<file path="config.mk">
export PLATFORM = asap7
export DESIGN_NAME = mem_request_arbiter_flat
export DESIGN_NICKNAME = d
export VERILOG_FILES = /design/src/rtl/mem_request_arbiter_pkg.sv /design/src/rtl/mem_request_arbiter_if.sv /design/src/rtl/mem_request_arbiter_access_timer.sv /design/src/rtl/mem_request_arbiter.sv /design/src/flat_wrapper.sv
export SDC_FILE = /design/constraint.sdc
export NUM_CORES = 1
export LEC_CHECK = 0
export BUFFER_PORTS_ARGS = -buffer_cell BUFx3_ASAP7_75t_R
export CORE_MARGIN = 1
export CORE_UTILIZATION = 55
export CORNER = BC
export CTS_CLUSTER_DIAMETER = 50
export DETAILED_ROUTE_END_ITERATION = 16
export GPL_TIMING_DRIVEN = 1
export PLACE_DENSITY = 0.87
export SLEW_MARGIN = 20
export SYNTH_ARGS = -nofsm -noshare
export SYNTH_HDL_FRONTEND = slang
export SYNTH_HIERARCHICAL = 1
export SYNTH_MINIMUM_KEEP_SIZE = 0
export SYNTH_SLANG_ARGS = --single-unit
</file>
<file path="constraint.sdc">
# times in ps, capacitances in fF
create_clock -name CLK -period 420 [get_ports CLK]
set_input_delay 105 -clock CLK [delete_from_list [all_inputs] [get_ports CLK]]
set_output_delay 105 -clock CLK [all_outputs]
set_load 10 [all_outputs]
</file>
<file path="src/rtl/mem_request_arbiter_pkg.sv">
// Shared types for the memory request arbiter: RAM handshake state, arbiter FSM state, grant owner.
package mem_request_arbiter_pkg;
  typedef logic [31:0] word_t;
  typedef enum logic [1:0] {FREE, BUSY, ACCESS, ERROR} ramstate_t;
  typedef enum logic [2:0] {IDLE, DACC, IACC, DHIT, IHIT} arb_state_t;
  typedef enum logic {INSTR, DATA} grant_t;

  function automatic logic misaligned(word_t a);
    return a[1:0] != 2'b00;
  endfunction
endpackage

</file>
<file path="src/rtl/mem_request_arbiter_if.sv">
// Datapath request/hit signals plus the single cpu_ram_if style RAM port.
interface mem_request_arbiter_if;
  import mem_request_arbiter_pkg::*;

  logic      iREN, dREN, dWEN;
  word_t     iaddr, daddr, dstore;
  logic      ihit, dhit, memerr;
  word_t     iload, dload;
  logic      ramREN, ramWEN;
  word_t     ramaddr, ramstore, ramload;
  ramstate_t ramstate;

  modport slave (
    input  iREN, iaddr, dREN, dWEN, daddr, dstore, ramload, ramstate,
    output ihit, dhit, iload, dload, memerr, ramREN, ramWEN, ramaddr, ramstore
  );
  modport master (
    output iREN, iaddr, dREN, dWEN, daddr, dstore, ramload, ramstate,
    input  ihit, dhit, iload, dload, memerr, ramREN, ramWEN, ramaddr, ramstore
  );
endinterface

</file>
<file path="src/rtl/mem_request_arbiter_access_timer.sv">
// Saturating cycle counter bounding how long one RAM access may stay outstanding.
module mem_request_arbiter_access_timer #(
  parameter int TIMEOUT = 64,
  parameter int CNT_W   = $clog2(TIMEOUT + 1)
) (
  input  logic clk,
  input  logic rst_n,
  input  logic clr,
  input  logic en,
  output logic expired
);
  logic [CNT_W-1:0] cnt_q, cnt_d;

  assign expired = (cnt_q == CNT_W'(TIMEOUT));

  always_comb begin
    cnt_d = cnt_q;
    if (clr)                cnt_d = '0;
    else if (en && !expired) cnt_d = cnt_q + 1'b1;
  end

  always_ff @(posedge clk) begin
    if (!rst_n) cnt_q <= '0;
    else        cnt_q <= cnt_d;
  end
endmodule

</file>
<file path="src/rtl/mem_request_arbiter.sv">
// Serialises fetch and data requests onto one RAM port, alternating grants under contention,
// and returns single-cycle ihit/dhit pulses with load data.
module mem_request_arbiter
  import mem_request_arbiter_pkg::*;
#(
  parameter int TIMEOUT = 64,
  parameter int CNT_W   = $clog2(TIMEOUT + 1)
) (
  input logic CLK,
  input logic nRST,
  mem_request_arbiter_if.slave bus
);
  arb_state_t state_q, state_d;
  grant_t     last_grant_q, last_grant_d;
  word_t      addr_q, addr_d, store_q, store_d;
  word_t      iload_q, iload_d, dload_q, dload_d;
  logic       wr_q, wr_d, memerr_q, memerr_d;
  logic       tmr_clr, tmr_en, tmr_expired;
  logic       d_req, i_req, d_pick;

  mem_request_arbiter_access_timer #(.TIMEOUT(TIMEOUT), .CNT_W(CNT_W)) u_timer (
    .clk(CLK), .rst_n(nRST), .clr(tmr_clr), .en(tmr_en), .expired(tmr_expired)
  );

  always_comb begin
    state_d      = state_q;
    last_grant_d = last_grant_q;
    addr_d       = addr_q;
    store_d      = store_q;
    wr_d         = wr_q;
    iload_d      = iload_q;
    dload_d      = dload_q;
    memerr_d     = memerr_q;
    tmr_clr      = 1'b0;
    tmr_en       = 1'b0;
    d_req        = bus.dREN | bus.dWEN;
    i_req        = bus.iREN;
    d_pick       = d_req && (!i_req || last_grant_q == INSTR);
    case (state_q)
      IDLE: begin
        tmr_clr = 1'b1;
        if (d_pick) begin
          addr_d  = bus.daddr;
          store_d = bus.dstore;
          wr_d    = bus.dWEN;
          // Misaligned requests still get a hit so the datapath cannot stall forever.
          if (misaligned(bus.daddr)) begin
            memerr_d     = 1'b1;
            if (!bus.dWEN) dload_d = '0;
            last_grant_d = DATA;
            state_d      = DHIT;
          end else state_d = DACC;
        end else if (i_req) begin
          addr_d = bus.iaddr;
          wr_d   = 1'b0;
          if (misaligned(bus.iaddr)) begin
            memerr_d     = 1'b1;
            iload_d      = '0;
            last_grant_d = INSTR;
            state_d      = IHIT;
          end else state_d = IACC;
        end
      end
      DACC: begin
        tmr_en = 1'b1;
        if (!d_req) state_d = IDLE;
        else if (bus.ramstate == ACCESS) begin
          if (!wr_q) dload_d = bus.ramload;
          last_grant_d = DATA;
          state_d      = DHIT;
        end else if (bus.ramstate == ERROR || tmr_expired) begin
          memerr_d     = 1'b1;
          if (!wr_q) dload_d = '0;
          last_grant_d = DATA;
          state_d      = DHIT;
        end
      end
      IACC: begin
        tmr_en = 1'b1;
        if (!i_req) state_d = IDLE;
        else if (bus.ramstate == ACCESS) begin
          iload_d      = bus.ramload;
          last_grant_d = INSTR;
          state_d      = IHIT;
        end else if (bus.ramstate == ERROR || tmr_expired) begin
          memerr_d     = 1'b1;
          iload_d      = '0;
          last_grant_d = INSTR;
          state_d      = IHIT;
        end
      end
      DHIT, IHIT: state_d = IDLE;
      default:    state_d = IDLE;
    endcase
  end

  always_ff @(posedge CLK) begin
    if (!nRST) begin
      state_q      <= IDLE;
      last_grant_q <= INSTR;
      addr_q       <= '0;
      store_q      <= '0;
      wr_q         <= 1'b0;
      iload_q      <= '0;
      dload_q      <= '0;
      memerr_q     <= 1'b0;
    end else begin
      state_q      <= state_d;
      last_grant_q <= last_grant_d;
      addr_q       <= addr_d;
      store_q      <= store_d;
      wr_q         <= wr_d;
      iload_q      <= iload_d;
      dload_q      <= dload_d;
      memerr_q     <= memerr_d;
    end
  end

  assign bus.ramREN   = (state_q == IACC) || (state_q == DACC && !wr_q);
  assign bus.ramWEN   = (state_q == DACC) && wr_q;
  assign bus.ramaddr  = addr_q;
  assign bus.ramstore = store_q;
  assign bus.ihit     = (state_q == IHIT);
  assign bus.dhit     = (state_q == DHIT);
  assign bus.iload    = iload_q;
  assign bus.dload    = dload_q;
  assign bus.memerr   = memerr_q;
endmodule
</file>
<file path="src/flat_wrapper.sv">
// flat-port wrapper written by rule: the top's interface ports become plain ports
module mem_request_arbiter_flat import mem_request_arbiter_pkg::*;
#(
  parameter int TIMEOUT = 64,
  parameter int CNT_W   = $clog2(TIMEOUT + 1)
)
  (CLK, nRST, bus_iREN, bus_iaddr, bus_dREN, bus_dWEN, bus_daddr, bus_dstore, bus_ramload, bus_ramstate, bus_ihit, bus_dhit, bus_iload, bus_dload, bus_memerr, bus_ramREN, bus_ramWEN, bus_ramaddr, bus_ramstore);
  mem_request_arbiter_if bus_i ();
  input logic CLK;
  input logic nRST;
  input wire logic [$bits(bus_i.iREN)-1:0] bus_iREN;
  input wire logic [$bits(bus_i.iaddr)-1:0] bus_iaddr;
  input wire logic [$bits(bus_i.dREN)-1:0] bus_dREN;
  input wire logic [$bits(bus_i.dWEN)-1:0] bus_dWEN;
  input wire logic [$bits(bus_i.daddr)-1:0] bus_daddr;
  input wire logic [$bits(bus_i.dstore)-1:0] bus_dstore;
  input wire logic [$bits(bus_i.ramload)-1:0] bus_ramload;
  input wire logic [$bits(bus_i.ramstate)-1:0] bus_ramstate;
  output wire logic [$bits(bus_i.ihit)-1:0] bus_ihit;
  output wire logic [$bits(bus_i.dhit)-1:0] bus_dhit;
  output wire logic [$bits(bus_i.iload)-1:0] bus_iload;
  output wire logic [$bits(bus_i.dload)-1:0] bus_dload;
  output wire logic [$bits(bus_i.memerr)-1:0] bus_memerr;
  output wire logic [$bits(bus_i.ramREN)-1:0] bus_ramREN;
  output wire logic [$bits(bus_i.ramWEN)-1:0] bus_ramWEN;
  output wire logic [$bits(bus_i.ramaddr)-1:0] bus_ramaddr;
  output wire logic [$bits(bus_i.ramstore)-1:0] bus_ramstore;
  assign bus_i.iREN = bus_iREN;
  assign bus_i.iaddr = bus_iaddr;
  assign bus_i.dREN = bus_dREN;
  assign bus_i.dWEN = bus_dWEN;
  assign bus_i.daddr = bus_daddr;
  assign bus_i.dstore = bus_dstore;
  assign bus_i.ramload = bus_ramload;
  assign bus_i.ramstate = bus_ramstate;
  assign bus_ihit = bus_i.ihit;
  assign bus_dhit = bus_i.dhit;
  assign bus_iload = bus_i.iload;
  assign bus_dload = bus_i.dload;
  assign bus_memerr = bus_i.memerr;
  assign bus_ramREN = bus_i.ramREN;
  assign bus_ramWEN = bus_i.ramWEN;
  assign bus_ramaddr = bus_i.ramaddr;
  assign bus_ramstore = bus_i.ramstore;
  mem_request_arbiter #(.TIMEOUT(TIMEOUT), .CNT_W(CNT_W)) u_core (.CLK(CLK), .nRST(nRST), .bus(bus_i));
endmodule
</file>
==> qor.yml, run 1 <==
status: "completed"
num_io_pins: 268
nets: 1143
cts_made_buffers: 17
ys_top_cells_by_count: "141 x DFFHQNx1, 139 x INVx1, 72 x AND2x2, 67 x OA211x2, 55 x BUFx2"
coreArea_sq_um: 170.8
die_area_sq_um: 231.2
maxCapViolations: 0
drt_iter0_markers: 269
pwr-share-comb: 0.447
firstDrtPassIters: 4
clock-sinks: 141
max_freq_mhz: 3141
cp_cell_sequence: "XOR2x2 > AND2x2 > OA21x2 > BUFx3"
min_path_type: "register to register"
clockRootBuffer: "BUFx4"
tightest_slew_ps: 183.5
synth.top_cells.by_area: "DFFHQNx1 43%, OA211x2 8.1%, AND2x2 6.6%, INVx1 6.3%, AO32x1 4.3%"
wl_per_cell_um: 2.033
track_usage: 0.1164
cts_buffer_depth: 2
cp_top_family: "flip-flops"
vias: 7819
worstSetupEndpointType: "output pin"
clk_latency_ps: 61
setup_tns_ps: 0
fin_crit_ps: 318.4
synth_most_common_cell: "DFFHQNx1"
area_growth_pct: 28.64
clkPwrFrac: 0.245
holdBufCountCts: 0
cts_tree: "done"
cts_max_level: 4
rsz0062_at_grt: "false"
p_sw_frac: 0.4004
crit_start: "u_core/state_q[0]$_SDFFE_PN0P_"
grt_max_degree: 75
ys_types: 33
slowest_delay_ps: 61
wl_m2_um: 801
yosys_warnings: 34
ys_seq_area_frac: 0.4288
drt-vias-per-instance: 7.000
start_util: 0.5616
dieHeight_um: 15.20
n_antenna_cell: 0
final_hold_viol_count: 0
syn-instance-count: 783
skew_ps: 4.082
criticalPathCategory: "register to output pin"
intPower_w: 0.001452
avgSynthCellArea_sq_um: 0.1225
m4_length_um: 255
detail_route.drc_violations: 0
ir_drop_v: 0.005905
yosys.area.top_type_share: 0.4288
worst_slew_margin_rel: 0.4266
min_path_cells: 2
postCtsSetupBuffers: 0
yosys.area.top_type: "DFFHQNx1"
power.density_nw_per_um2: 19630
start_kind: "register"
final_util: 0.7224
r2r_start: "u_core/u_timer/cnt_q[5]$_SDFFE_PP0P_"
critPathSlowestCell: "DFFHQNx1"
synthArstFlopShare: 0
hpwlAfterDp_um: 1600
r2r_setup_slack_ps: 133
p_leak_nw: 84.41
setup_violations: 0
cp_max_fo: 8
switching_power_w: 0.0009698
grt_pass1_vias: 7145
ys.flop_type: "DFFHQNx1"
drv_slew: 0
grt_overflow: 0
syn_area_sq_um: 95.89
syn_nets: 918
die_w_um: 15.20
detail-route-antenna-nets: 0
cts_resized: 0
grt_pass1_wl_um: 3494
r2r_end: "u_core/bus.dload[14]$_SDFFE_PN0P_"
portBuffers: 267
crit_required_ps: 315
layout-drive-gt1-share: 0.4868
seqPwrFrac: 0.308
clk_pin_slew_worst_paths_ps: 12
row_count: 48
synth-seq-cells: 141
hold_end: "u_core/bus.memerr$_SDFFE_PN0P_"
cp_num_buf_inv: 1
hp-start: "u_core/bus.memerr$_SDFFE_PN0P_"
place.gp.congestion: 0.5701
finalCritPeriodShare: 0.7581
dr_wl_m3_um: 1037
cp.arrival_ps: 213
rr_worst_depth: 6
routed_wl_um: 2271
worst max-delay path by stage:
stage                                                 endpoint  slack (ps)  depth (start not counted)
after floorplan              u_core/bus.iload[10]$_SDFFE_PN0P_         147                          8
after global placement    u_core/bus.ramstore[28]$_SDFFE_PN0P_          93                          6
after detailed placement  u_core/bus.ramstore[28]$_SDFFE_PN0P_          93                          6
final                                               bus_ramREN         102                          4
after global routing                                bus_ramREN          94                          4
after CTS                                           bus_ramREN         100                          4
power by group through the flow:
stage                     Clock [W]  Sequential (W)  Combinational [W]
after floorplan                   0        0.000751           0.000890
after global placement            0        0.000760            0.00108
after detailed placement          0        0.000761            0.00108
after CTS                  0.000596        0.000746            0.00108
after global routing       0.000613        0.000750            0.00112
final                      0.000593        0.000746            0.00108
logic make-up (layout without fill, tap and decap cells):
logic type      Yosys count  in the layout  synth area share
buf+inv                 212            450            0.1251
flops                   141            141            0.4288
compound gates          190            190            0.2174
simple gates            238            238            0.2253
xor+xnor                  2              2          0.003345
registers in the layout, summed over array words and instances (netlist names):
signal,flops
u_core/bus.dload,32
u_core/bus.iload,32
u_core/bus.memerr,1
u_core/bus.ramaddr,32
u_core/bus.ramstore,32
u_core/last_grant_q,1
u_core/state_q,3
u_core/u_timer/cnt_q,7
u_core/wr_q,1
area by class of cell:
| type | count | area [sq um] |
|---|---|---|
| clock buffers | 25 | 5.365 |
| clock inverters | 7 | 0.7144 |
| fillers | 892 | 47.40 |
| inverters | 143 | 6.415 |
| multi-input cells | 430 | 42.78 |
| flip-flops and latches | 141 | 41.12 |
| well taps | 96 | 2.799 |
| repair buffers | 275 | 24.17 |
through the flow:
step	hold slack (ps)	power, W	std cells	instance area (sq um)	setup WS, ps
after detailed placement	46.08	0.001840	1085	117.3	93.36
after global routing	48.01	0.002480	1117	123.4	93.99
after CTS	46.50	0.002424	1117	123.4	100.4
final	46.31	0.002422	1117	123.4	101.6
after floorplan	45.58	0.001641	783	95.89	147.2
after global placement	45.77	0.001836	1085	117.3	93.21
worst reg2reg max path: cells and delay by family (launching register included):
| kind | cells | stage delay [ps] |
|---|---|---|
| AO/OA/AOI/OAI | 1 | 43 |
| flip-flops | 1 | 52 |
| AND/OR/NAND/NOR | 5 | 181 |
per-layer routing:
metal	vias up	share of wire	GRT usage
M7	-	0	0
M6	0	0	0
M3	561	0.46	0.2186
M4	170	0.11	0.03916
M2	3991	0.35	0.2574
M5	0	0.078	0.05862
M1	3097	-	-
placed cells by master (no fill, tap or decap), types with 16 or more instances in the layout:
cell type,netlist,final
DFFHQNx1,141,141
AO32x1,35,35
INVx1,139,139
OA21x2,38,38
AND3x1,39,39
NAND2x1,38,38
OA211x2,67,67
BUFx3,8,273
OR3x1,35,35
AND4x1,35,35
BUFx10,0,16
AND2x2,72,72
AO21x1,36,36
Power figures use the tool's default switching activity.
==> inputs of run 2 (changes only) <==
--- a/config.mk
+++ b/config.mk
@@ -5,14 +5,15 @@
 export SDC_FILE = /design/constraint.sdc
 export NUM_CORES = 1
 export LEC_CHECK = 0
+export ABC_AREA = 1
 export BUFFER_PORTS_ARGS = -buffer_cell BUFx3_ASAP7_75t_R
 export CORE_MARGIN = 1
-export CORE_UTILIZATION = 55
+export CORE_UTILIZATION = 53
 export CORNER = BC
 export CTS_CLUSTER_DIAMETER = 50
 export DETAILED_ROUTE_END_ITERATION = 16
 export GPL_TIMING_DRIVEN = 1
-export PLACE_DENSITY = 0.87
+export PLACE_DENSITY = 0.82
 export SLEW_MARGIN = 20
 export SYNTH_ARGS = -nofsm -noshare
 export SYNTH_HDL_FRONTEND = slang
==> constraint.sdc (replaced) <==
# times in ps, capacitances in fF
create_clock -name CLK -period 310 [get_ports CLK]
set_input_delay 77.5 -clock CLK [delete_from_list [all_inputs] [get_ports CLK]]
set_output_delay 77.5 -clock CLK [all_outputs]
set_load 10 [all_outputs]
==> qor.yml, run 2 <==
cp_cell_sequence: "INVx1 > NAND3x2 > INVx2 > AO21x1 > BUFx3"
ys.flop_type: "DFFHQNx1"
detail_route.drc_violations: 0
place.gp.congestion: 0.5543
clk_pin_slew_worst_paths_ps: 13
fillCellCount: 1115
synth.top_cells.by_area: "DFFHQNx1 36%, OA21x2 12%, NAND3x1 9.6%, AOI21x1 8.3%, INVx1 5.9%"
tightest_slew_ps: 171.6
rr_worst_depth: 9
seqPwrFrac: 0.267
cts_tree: "done"
status: "completed"
maxCapViolations: 0
cts_buffer_depth: 2
die_w_um: 16.61
setup_tns_ps: 0
worstSetupEndpointType: "output pin"
cp_top_family: "buffers and inverters"
cp_max_fo: 11
ys_seq_area_frac: 0.3637
synthArstFlopShare: 0
multi_input_area_sq_um: 59.89
n_antenna_cell: 0
drv_slew: 0
syn_area_sq_um: 113.1
finalCritPeriodShare: 0.9737
clk_latency_ps: 62
clkPwrFrac: 0.187
synth-seq-cells: 141
ys_top_cells_by_count: "152 x INVx1, 141 x DFFHQNx1, 130 x OA21x2, 80 x AOI21x1, 68 x NAND3x1"
wl_per_cell_um: 1.998
routed_wl_um: 2555
setup_violations: 0
layout-drive-gt1-share: 0.4339
vias: 8554
grt_pass1_vias: 8293
track_usage: 0.1125
yosys.area.top_type_share: 0.3637
final_common_cell: "BUFx3"
firstDrtPassIters: 2
grt_overflow: 0
yosys.area.top_type: "DFFHQNx1"
nets: 1296
final_hold_viol_count: 0
cts_max_level: 4
power.density_nw_per_um2: 26960
drt-vias-per-instance: 6.688
start_util: 0.5439
row_count: 53
intPower_w: 0.002121
skew_ps: 4.607
criticalPathCategory: "register to output pin"
setup_slack_ps: 8.150
start_kind: "register"
drt_iter0_markers: 141
cp.arrival_ps: 224
min_path_cells: 2
hpwlAfterDp_um: 1907
worst-path-stages: 5
cp_num_buf_inv: 3
p_sw_frac: 0.4495
switching_power_w: 0.001732
fin_crit_ps: 301.8
ir_drop_v: 0.008613
coreArea_sq_um: 207.9
portBuffers: 267
synth_most_common_cell: "INVx1"
detail-route-antenna-nets: 0
p_leak_nw: 93.55
rsz0062_at_grt: "false"
min_path_type: "input port to register"
avgSynthCellArea_sq_um: 0.1232
area_growth_pct: 26.39
mostFrequentLayoutCells: "282 x BUFx3, 150 x INVx1, 140 x DFFHQNx1"
slowest_delay_ps: 50
pwr-share-comb: 0.546
ys_types: 24
num_io_pins: 268
yosys_warnings: 34
clockRootBuffer: "BUFx4"
grt_max_degree: 54
die_area_sq_um: 275.7
max_freq_mhz: 3313
syn_nets: 1053
dieHeight_um: 16.61
seq_area_sq_um: 41.13
crit_required_ps: 233
syn-instance-count: 918
clock-sinks: 141
cts_made_buffers: 17
critPathSlowestCell: "DFFHQNx2"
pre_cts_slack_ps: 47.22
worst_slew_margin_rel: 0.4638
grt_pass1_wl_um: 4031
run 2: changes by cell type after synthesis, moves of 36 or more:
| cell | change |
|---|---|
| AND2x2 | -37 |
| NAND3x1 | +67 |
| OA21x2 | +92 |
| OAI21x1 | +36 |
| AOI21x1 | +78 |
| OA211x2 | -67 |
run 2: cell type report:
| class | count | share of cell area |
|---|---|---|
| multi-input cells | 551 | 0.4192 |
| flip-flops and latches | 141 | 0.2879 |
| repair buffers | 293 | 0.1839 |
| inverters | 157 | 0.04888 |
| clock buffers | 21 | 0.03071 |
| well taps | 106 | 0.02163 |
| clock inverters | 10 | 0.007857 |
run 2: worst paths after layout:
kind | start | end | slack, ps
worst min-delay path | bus_dstore[11] | u_core/bus.ramstore[11]$_SDFFE_PN0P_ | 29
worst max-delay path | u_core/state_q[0]$_SDFFE_PN0P_ | bus_ramREN | 8
worst max register to register | u_core/u_timer/cnt_q[4]$_SDFFE_PP0P_ | u_core/bus.dload[24]$_SDFFE_PN0P_ | 56
worst min register to register | u_core/bus.memerr$_SDFFE_PN0P_ | u_core/bus.memerr$_SDFFE_PN0P_ | 37
run 2: power groups by stage:
stage               clock network (W)  registers (W)  logic, W
finish                       0.000722        0.00103   0.00210
global route                 0.000750        0.00103   0.00217
CTS                          0.000727        0.00103   0.00211
detailed placement                  0        0.00105   0.00210
global placement                    0        0.00105   0.00209
floorplan                           0        0.00104   0.00172
run 2: kinds of logic after synthesis:
kind of cell    synth area share
compound gates            0.2757
buf+inv                   0.1076
flops                     0.3637
simple gates              0.2530
run 2: per-stage QoR:
step	cell area [sq um]	hold WS, ps	power [W]	util	instances
after floorplan	113.1	35.35	0.002758	-	918
after global placement	137.3	36.32	0.003138	0.6604	1248
after detailed placement	137.3	36.51	0.003148	0.6604	1248
after CTS	142.9	27.35	0.003864	0.6873	1279
after global routing	142.9	23.27	0.003951	0.6874	1279
final	142.9	28.97	0.003852	0.6874	1279
run 2: what timing repair did:
item | CTS | global route
endpoints found under the setup margin | 1 | 1
hold buffers | 0 | 0
gates cloned | 0 | 0
setup buffers | 0 | 0
gates resized for setup | 2 | 1
run 2: layer usage:
layer  vias to the layer above  global-route usage  wire length (um)
M1                        3457                   -                 -
M2                        4359              0.2157               859
M3                         512              0.2251              1230
M4                         226             0.05431               251
M5                           0             0.05666               213
M6                           0                   0                 0
M7                           -                   0                 0
==> inputs of run 3 (changes only) <==
==> constraint.sdc (replaced) <==
# times in ps, capacitances in fF
create_clock -name CLK -period 335 [get_ports CLK]
set_input_delay 83.75 -clock CLK [delete_from_list [all_inputs] [get_ports CLK]]
set_output_delay 83.75 -clock CLK [all_outputs]
set_load 10 [all_outputs]
==> qor.yml, run 3 (same netlist as run 2, synthesis figures left out) <==
place.gp.congestion: 0.5443
coreArea_sq_um: 207.9
postCtsSetupBuffers: 0
rr_worst_depth: 6
track_usage: 0.1129
final_hold_viol_count: 0
grt_overflow: 0
criticalPathCategory: "register to output pin"
vias: 8533
row_count: 53
detail-route-antenna-nets: 0
drt_iter0_markers: 140
setup_violations: 0
clock-sinks: 141
cts_buffer_depth: 2
clockRootBuffer: "BUFx4"
portBuffers: 267
r2r_start: "u_core/state_q[1]$_SDFFE_PN0P_"
detail_route.drc_violations: 0
power_w: 0.003648
final_common_cell: "BUFx3"
cp_max_fo: 7
firstDrtPassIters: 4
hpwlAfterDp_um: 1872
clk_pin_slew_worst_paths_ps: 14
maxCapViolations: 0
worst_slew_margin_rel: 0.4846
num_io_pins: 268
drt-vias-per-instance: 6.666
mostFrequentLayoutCells: "286 x BUFx3, 151 x INVx1, 141 x DFFHQNx1"
finalCritPeriodShare: 0.9541
rsz0062_at_grt: "false"
pre_cts_slack_ps: 49.24
n_antenna_cell: 0
skew_ps: 3.693
wl_per_cell_um: 1.988
cts_made_buffers: 17
grt_pass1_vias: 8323
worstSetupEndpointType: "output pin"
power.density_nw_per_um2: 25450
min_path_type: "input port to register"
r2r_setup_slack_ps: 63
dieHeight_um: 16.61
start_kind: "register"
hp-start: "bus_dstore[0]"
nets: 1296
max_freq_mhz: 3129
status: "completed"
die_area_sq_um: 275.7
cp.arrival_ps: 236
cts_tree: "done"
start_util: 0.5439
min_path_cells: 2
crit_start: "u_core/state_q[1]$_SDFFE_PN0P_"
layout-drive-gt1-share: 0.4327
die_w_um: 16.61
clk_latency_ps: 62
final_util: 0.6895
crit_required_ps: 251
setup_tns_ps: 0
p_leak_nw: 94.07
tightest_slew_ps: 164.9
fillCellCount: 1077
setup_slack_ps: 15.38
ir_drop_v: 0.007381
grt_max_degree: 66
cts_max_level: 4
grt_pass1_wl_um: 4043
fin_crit_ps: 319.6
drv_slew: 0
routed_wl_um: 2545
area_growth_pct: 26.77
## run 3: path summary, 6_finish.rpt
| path | to |
|---|---|
| worst max register to register | u_core/bus.ramstore[9]$_SDFFE_PN0P_ |
| worst min-delay path | u_core/bus.ramstore[0]$_SDFFE_PN0P_ |
| worst max-delay path | bus_ramREN |
| worst min register to register | u_core/bus.memerr$_SDFFE_PN0P_ |
## run 3: what timing repair did
item                                    in CTS  in global routing
gates resized for setup                      0                  1
hold buffers                                 0                  0
endpoints found under the setup margin       0                  1
## run 3: routing by layer
layer  share of wire  global-route usage  up-vias  wire length [um]
M1                 -                   -     3458                 -
M2              0.35              0.2268     4349               889
M3              0.47              0.2171      501              1196
M4             0.090             0.04629      225               229
M5             0.090             0.06583        0               229
M6                 0                   0        0                 0
M7                 0                   0        -                 0
## run 3: layout make-up
type | instances | area, sq um | share of cell area
Clock buffer | 24 | 5.497 | 0.03835
Sequential cell | 141 | 41.12 | 0.2869
Clock inverter | 8 | 0.7144 | 0.004985
Tap cell | 106 | 3.091 | 0.02157
Timing Repair Buffer | 293 | 26.04 | 0.1817
Inverter | 157 | 6.969 | 0.04863
Multi-Input combinational cell | 551 | 59.89 | 0.4179
## run 3: worst max-delay path: stages (launching register included)
cell and delay [ps]:
DFFHQNx1 68, NAND3x2 39, INVx1 23, AO21x1 21, BUFx3 20
## run 3: power breakdown
group | total (W) | switching, W | internal [W]
registers | 0.000956 | 0.0000621 | 0.000894
clock network | 0.000763 | 0.000281 | 0.000482
logic | 0.00193 | 0.00125 | 0.000674
## run 3: metrics by stage
step | cell area [sq um] | hold slack (ps) | std cells
6_report | 143.3 | 34.04 | 1280
5_1_grt | 143.3 | 30.52 | 1280
4_1_cts | 143.3 | 33.06 | 1280
3_5_place_dp | 137.1 | 36.71 | 1248
3_3_place_gp | 137.1 | 36.26 | 1248
2_1_floorplan | 113.1 | 35.35 | 918
